==> src/rtl/ibuf_pkg.sv <==
// Shared definitions for the input-buffer read path: FSM encoding and
// default widths. REGNUM_W is also used by the read-data sync stage.
package ibuf_pkg;

  localparam int ADDR_W_DEF = 8;
  localparam int SEL_W_DEF  = 4;
  localparam int REGNUM_W   = SEL_W_DEF;

  typedef enum logic {
    ST_IDLE = 1'b0,
    ST_RUN  = 1'b1
  } state_e;

endpackage

==> src/rtl/ibuf_raddr_gen_if.sv <==
// Read-address beat bus between the address generator (master) and the
// buffer read port / read-data sync stage (slave).
interface ibuf_raddr_gen_if
  import ibuf_pkg::*;
#(
  parameter int ADDR_W = ADDR_W_DEF,
  parameter int SEL_W  = SEL_W_DEF
);

  logic [ADDR_W-1:0] raddr_o;
  logic              raddr_vld_o;
  logic              raddr_rst_o;
  logic [SEL_W-1:0]  ctrl_regnum_sel_o;
  logic              ready_i;

  modport master (
    output raddr_o,
    output raddr_vld_o,
    output raddr_rst_o,
    output ctrl_regnum_sel_o,
    input  ready_i
  );

  modport slave (
    input  raddr_o,
    input  raddr_vld_o,
    input  raddr_rst_o,
    input  ctrl_regnum_sel_o,
    output ready_i
  );

endinterface

==> src/rtl/ibuf_wrap_cnt.sv <==
// Loadable up-counter that wraps to zero after reaching 'last'.
// 'wrap' flags that the current value equals the limit, so the caller can
// decide on the same edge whether the increment is a wrap.
module ibuf_wrap_cnt
  import ibuf_pkg::*;
#(
  parameter int W = ADDR_W_DEF
) (
  input  logic         SYS_CLK,
  input  logic         SYS_NRST,
  input  logic         clr,
  input  logic         en,
  input  logic [W-1:0] last,
  output logic [W-1:0] cnt,
  output logic         wrap
);

  assign wrap = (cnt == last);

  // Count on enable; compare happens before increment so it never overflows.
  always_ff @(posedge SYS_CLK or negedge SYS_NRST) begin
    if (!SYS_NRST) begin
      cnt <= '0;
    end else if (clr) begin
      cnt <= '0;
    end else if (en) begin
      cnt <= wrap ? '0 : cnt + 1'b1;
    end
  end

endmodule

==> src/rtl/ibuf_raddr_gen.sv <==
// Input-buffer read-address generator. A start sweeps addresses
// 0..last_addr once per register number 0..last_sel, one beat per
// accepted valid/ready handshake.
// Optional build macro IBUF_RADDR_GEN_LOOP_EN adds loop_i, which restarts
// the sweep after the final beat instead of returning to IDLE.
module ibuf_raddr_gen
  import ibuf_pkg::*;
#(
  parameter int ADDR_W = ADDR_W_DEF,
  parameter int SEL_W  = SEL_W_DEF
) (
  input  logic              SYS_CLK,
  input  logic              SYS_NRST,
  input  logic              start_i,
  input  logic              abort_i,
  input  logic [ADDR_W-1:0] cfg_last_addr_i,
  input  logic [SEL_W-1:0]  cfg_last_sel_i,
`ifdef IBUF_RADDR_GEN_LOOP_EN
  input  logic              loop_i,
`endif
  output logic              busy_o,
  output logic              done_o,
  ibuf_raddr_gen_if.master  bus
);

  state_e            state;
  logic [ADDR_W-1:0] last_addr_q;
  logic [SEL_W-1:0]  last_sel_q;
  logic [ADDR_W-1:0] addr_cnt;
  logic [SEL_W-1:0]  sel_cnt;
  logic              addr_wrap;
  logic              sel_wrap;
  logic              beat_acc;
  logic              final_beat;
  logic              loop_on;
  logic              cnt_clr;
  logic              addr_en;
  logic              sel_en;

`ifdef IBUF_RADDR_GEN_LOOP_EN
  assign loop_on = loop_i;
`else
  assign loop_on = 1'b0;
`endif

  // Abort outranks acceptance: an aborted beat is never counted.
  assign beat_acc   = (state == ST_RUN) && bus.raddr_vld_o && bus.ready_i && !abort_i;
  assign final_beat = addr_wrap && sel_wrap;
  assign cnt_clr    = (state == ST_IDLE) && start_i;
  // On a non-looping final beat the counters hold their last values.
  assign addr_en    = beat_acc && (!final_beat || loop_on);
  assign sel_en     = addr_en && addr_wrap;

  ibuf_wrap_cnt #(.W(ADDR_W)) u_addr_cnt (
    .SYS_CLK  (SYS_CLK),
    .SYS_NRST (SYS_NRST),
    .clr      (cnt_clr),
    .en       (addr_en),
    .last     (last_addr_q),
    .cnt      (addr_cnt),
    .wrap     (addr_wrap)
  );

  ibuf_wrap_cnt #(.W(SEL_W)) u_sel_cnt (
    .SYS_CLK  (SYS_CLK),
    .SYS_NRST (SYS_NRST),
    .clr      (cnt_clr),
    .en       (sel_en),
    .last     (last_sel_q),
    .cnt      (sel_cnt),
    .wrap     (sel_wrap)
  );

  assign bus.raddr_o           = addr_cnt;
  assign bus.ctrl_regnum_sel_o = sel_cnt;

  // Sequencing FSM with registered valid/rst-marker/busy/done outputs.
  always_ff @(posedge SYS_CLK or negedge SYS_NRST) begin
    if (!SYS_NRST) begin
      state           <= ST_IDLE;
      last_addr_q     <= '0;
      last_sel_q      <= '0;
      bus.raddr_vld_o <= 1'b0;
      bus.raddr_rst_o <= 1'b0;
      busy_o          <= 1'b0;
      done_o          <= 1'b0;
    end else begin
      done_o <= 1'b0;
      case (state)
        ST_IDLE: begin
          if (start_i) begin
            state           <= ST_RUN;
            last_addr_q     <= cfg_last_addr_i;
            last_sel_q      <= cfg_last_sel_i;
            bus.raddr_vld_o <= 1'b1;
            bus.raddr_rst_o <= 1'b1;
            busy_o          <= 1'b1;
          end
        end
        ST_RUN: begin
          if (abort_i) begin
            state           <= ST_IDLE;
            bus.raddr_vld_o <= 1'b0;
            bus.raddr_rst_o <= 1'b0;
            busy_o          <= 1'b0;
          end else if (beat_acc) begin
            if (final_beat) begin
              done_o <= 1'b1;
              if (loop_on) begin
                bus.raddr_rst_o <= 1'b1;
              end else begin
                state           <= ST_IDLE;
                bus.raddr_vld_o <= 1'b0;
                bus.raddr_rst_o <= 1'b0;
                busy_o          <= 1'b0;
              end
            end else begin
              // Next address is 0 exactly when the current one is the last.
              bus.raddr_rst_o <= addr_wrap;
            end
          end
        end
        default: state <= ST_IDLE;
      endcase
    end
  end

endmodule

==> src/flat_wrapper.sv <==
// flat-port wrapper written by rule: the top's interface ports become plain ports
module ibuf_raddr_gen_flat import ibuf_pkg::*;
#(
  parameter int ADDR_W = ADDR_W_DEF,
  parameter int SEL_W  = SEL_W_DEF
)
  (SYS_CLK, SYS_NRST, start_i, abort_i, cfg_last_addr_i, cfg_last_sel_i, busy_o, done_o, bus_raddr_o, bus_raddr_vld_o, bus_raddr_rst_o, bus_ctrl_regnum_sel_o, bus_ready_i);
  ibuf_raddr_gen_if #(.ADDR_W(ADDR_W), .SEL_W(SEL_W)) bus_i ();
  input  logic SYS_CLK;
  input  logic SYS_NRST;
  input  logic start_i;
  input  logic abort_i;
  input  logic [ADDR_W-1:0] cfg_last_addr_i;
  input  logic [SEL_W-1:0] cfg_last_sel_i;
  output logic busy_o;
  output logic done_o;
  output wire logic [$bits(bus_i.raddr_o)-1:0] bus_raddr_o;
  output wire logic [$bits(bus_i.raddr_vld_o)-1:0] bus_raddr_vld_o;
  output wire logic [$bits(bus_i.raddr_rst_o)-1:0] bus_raddr_rst_o;
  output wire logic [$bits(bus_i.ctrl_regnum_sel_o)-1:0] bus_ctrl_regnum_sel_o;
  input wire logic [$bits(bus_i.ready_i)-1:0] bus_ready_i;
  assign bus_raddr_o = bus_i.raddr_o;
  assign bus_raddr_vld_o = bus_i.raddr_vld_o;
  assign bus_raddr_rst_o = bus_i.raddr_rst_o;
  assign bus_ctrl_regnum_sel_o = bus_i.ctrl_regnum_sel_o;
  assign bus_i.ready_i = bus_ready_i;
  ibuf_raddr_gen #(.ADDR_W(ADDR_W), .SEL_W(SEL_W)) u_core (.SYS_CLK(SYS_CLK), .SYS_NRST(SYS_NRST), .start_i(start_i), .abort_i(abort_i), .cfg_last_addr_i(cfg_last_addr_i), .cfg_last_sel_i(cfg_last_sel_i), .busy_o(busy_o), .done_o(done_o), .bus(bus_i));
endmodule
==> config.mk <==
export PLATFORM = ihp-sg13g2
export DESIGN_NAME = ibuf_raddr_gen_flat
export DESIGN_NICKNAME = d
export VERILOG_FILES = /design/src/rtl/ibuf_pkg.sv /design/src/rtl/ibuf_raddr_gen_if.sv /design/src/rtl/ibuf_wrap_cnt.sv /design/src/rtl/ibuf_raddr_gen.sv /design/src/flat_wrapper.sv
export SDC_FILE = /design/constraint.sdc
export NUM_CORES = 1
export LEC_CHECK = 0
export BUFFER_PORTS_ARGS = -buffer_cell sg13g2_buf_2
export CORE_UTILIZATION = 31
export CTS_BUF_LIST = sg13g2_buf_2
export CTS_CLUSTER_SIZE = 5
export DETAILED_ROUTE_END_ITERATION = 8
export HOLD_SLACK_MARGIN = 0.03
export PLACE_DENSITY_LB_ADDON = 0.12
export REMOVE_ABC_BUFFERS = 1
export SYNTH_ARGS = -nofsm -noshare
export SYNTH_HDL_FRONTEND = slang
export SYNTH_HIERARCHICAL = 1
export SYNTH_SLANG_ARGS = --single-unit
==> constraint.sdc <==
create_clock -name SYS_CLK -period 2.9 [get_ports SYS_CLK]
set_input_delay 0.29 -clock SYS_CLK [delete_from_list [all_inputs] [get_ports SYS_CLK]]
set_output_delay 0.29 -clock SYS_CLK [all_outputs]
set_load 0.005 [all_outputs]
==> run summary <==
# diodes = 0
Vias = 1109
CTS Root Cell = buf_2
Crit path top cell by count = nand4_1
nets = 200
CTS tree = built
Post-CTS Hold Fix Bufs = 0
mapped cell area = 2690 um2
Reg2Reg Setup Slack = 1.15 ns
worst r2r path cells = 10
top_reg_cell synth = dfrbpq_1
Final Instance Count excl. Fillers = 181
Critical Path End Type = flip-flop
post-route ant nets = 0
synthesized instance count = 142
global placement routability congestion = 0.483
CP max stage cell = dfrbpq_1
RSZ-0062 raised after global routing = false
Worst EP arrival = 1.84 ns
Leak = 349 nW
height of the die = 128 um
FF+latch count, synth = 28
run status = finished clean
Max-slew headroom = 89.8%
Reg2Reg Launch Point = u_core/u_addr_cnt/cnt[0]
Die X = 128 um
GRT overflow = 0
period utilization = 60.2%
Area Growth Syn to Fin = 11.0%
WL final = 4800 um
DR WL/cell = 26.5 um
FMAX = 573 MHz
CORE AREA = 8400 um2
Final min period = 1.75 ns
Seq/Total Area, Yosys = 50.9%
initial antenna violation count = 0
worst hold path type = in2reg
first drt pass iteration count = 4
Setup Crit Path Kind = reg2reg
max cap viols = 0
Num CTS Buffers = 5
worst path bufs/invs = 1
Tap Count = 0
crit-path max FO = 6
row count = 24
hpwl dp = 3850 um
I/O Buffers = 32
Total Power = 0.000899 W
Fin Setup TNS = 0 ns
CTS resizes = 0
share of layout cells above drive strength 1 = 24.9%
Max Root-Sink Buffers = 2
initial core utilization = 32.1%
nature of the critical path startpoint = flip-flop
pins over their fanout limit = 0
VDD IR max = 5.36 mV
Clock Sinks = 28
pin count of the biggest net entering global routing = 9
clock slew at reported path FFs = 0.08 ns
initial drt markers = 43
DIE AREA = 16400 um2
final hold viol count = 0
Setup crit start = u_core/u_addr_cnt/cnt[0]
latest clock arrival within the worst-skew pair = 0.21 ns
Max Slew Vio Count = 0
Worst path top cell family by delay = simple AND/OR/NAND/NOR gates
htree depth = 2
Ys Warns = 6
number of cells on the critical path = 10
Slew @ Worst Pin = 0.257 ns
global-route usage over all layers = 4.29%
slowest stage delay, CP = 0.28 ns
number of global-route vias before repair = 1214
final setup fails = 0
first-pass GRT wire length = 7570 um
Setup Skew = 0.00937 ns
cell-by-cell trace of the critical path = xnor2_1 > nand4_1 > nor2_1 > nor2b_1 > nand4_1 > inv_1 > nand4_1 > xnor2_1 > o21ai_1 > nor2_1
DRC viols = 0
RR Endpoint = u_core/u_sel_cnt/cnt[3]
Synth Area per Inst = 19.0 um2
vias per inst = 6.13
Pwr per Cell Area = 301 nW/um2
IO Count = 33
placed cells = 176
synth unique cells = 26
Critical Path Sink = u_core/u_sel_cnt/cnt[3]
Worst EP required = 3.00 ns
postcts setup bufs = 0
synth_stat cells, drive strengths merged, types with 2 or more instances:
cell    number  area share, %
nor2b        5            1.7
nand4        7            2.8
and4         3            1.6
a22oi        3            1.2
nor4         2           0.81
inv         10            2.0
nand3b       4            1.9
nor3         8            3.0
nand2b       3            1.2
buf          4            3.1
nor2         8            2.2
xnor2       18            9.7
dfrbpq      28             51
nand3        4            1.3
mux2        13            9.2
a21oi        4            1.3
or4          2            1.1
o21ai        6            2.0
nand2        8            2.2
worst min path at each step:
| stage | start | end | slack (ns) | cells past startpoint |
|---|---|---|---|---|
| 2_1_floorplan | u_core/state | u_core/busy_o | 0.27 | 1 |
| 3_3_place_gp | u_core/state | u_core/busy_o | 0.29 | 1 |
| 3_5_place_dp | u_core/state | u_core/busy_o | 0.31 | 1 |
| 4_1_cts | cfg_last_sel_i[3] | u_core/last_sel_q[3] | 0.25 | 2 |
| 5_1_grt | cfg_last_addr_i[3] | u_core/last_addr_q[3] | 0.23 | 2 |
| 6_report | cfg_last_sel_i[3] | u_core/last_sel_q[3] | 0.26 | 2 |
layout make-up:
class                      instances  area [um2]
clock buffer                       5        45.4
multi-input combinational        100        1180
timing repair buffer              38         334
sequential                        28        1370
inverter                          10        54.4
fill                             557        5410
metrics by stage:
| step | area, um2 | hold slack, ns | setup WS (ns) | utilization [%] |
|---|---|---|---|---|
| 2_1_floorplan | 2610 | 0.274 | 1.44 | - |
| 3_3_place_gp | 2940 | 0.294 | 1.24 | 35.0 |
| 3_5_place_dp | 2940 | 0.308 | 1.18 | 35.0 |
| 4_1_cts | 2990 | 0.247 | 1.15 | 35.6 |
| 5_1_grt | 2990 | 0.231 | 0.906 | 35.6 |
| 6_report | 2990 | 0.258 | 1.15 | 35.6 |
logic make-up after synthesis:
| logic type | Yosys count | synth area share [%] |
|---|---|---|
| buffers and inverters | 14 | 5.12 |
| AO/OA/AOI/OAI | 14 | 5.05 |
| multiplexers | 13 | 9.16 |
| flip-flops | 28 | 50.9 |
| XOR/XNOR | 18 | 9.70 |
| AND/OR/NAND/NOR | 55 | 20.1 |
routing by layer:
metal / GRT usage (%) / routed length (um)
Metal5: 0 / 0
Metal4: 0 / 15
Metal3: 6.91 / 2100
Metal2: 10.7 / 2690
cell usage in the layout (no fill, tap or decap):
| cell | instances |
|---|---|
| mux2_2 | 6 |
| nand3b_1 | 4 |
| nor2_1 | 8 |
| o21ai_1 | 6 |
| nand2_1 | 8 |
| nand3_1 | 4 |
| a21oi_1 | 4 |
| and4_1 | 3 |
| nor2b_1 | 5 |
| nand2b_1 | 2 |
| nor3_2 | 1 |
| buf_1 | 6 |
| nor4_1 | 2 |
| a22oi_1 | 3 |
| or4_1 | 2 |
| dfrbpq_1 | 28 |
| mux2_1 | 7 |
| nand2b_2 | 1 |
| nor3_1 | 7 |
| inv_1 | 10 |
| nand4_1 | 7 |
| a21o_1 | 1 |
| or2_1 | 1 |
| buf_2 | 37 |
| xnor2_1 | 18 |
flip-flops by register name (all words and copies together), names as in the netlist:
register / count
u_core/last_sel_q: 4
u_core/done_o: 1
u_core/u_addr_cnt/cnt: 8
u_core/u_sel_cnt/cnt: 4
u_core/last_addr_q: 8
u_core/state: 1
u_core/busy_o: 1
u_core/bus.raddr_rst_o: 1
report_power, final:
group,internal (W),switching [W]
Combinational,0.0000861,0.0000660
Clock,0.0000349,0.0000782
Sequential,0.000592,0.0000417
(Power assumes the default switching activity.)
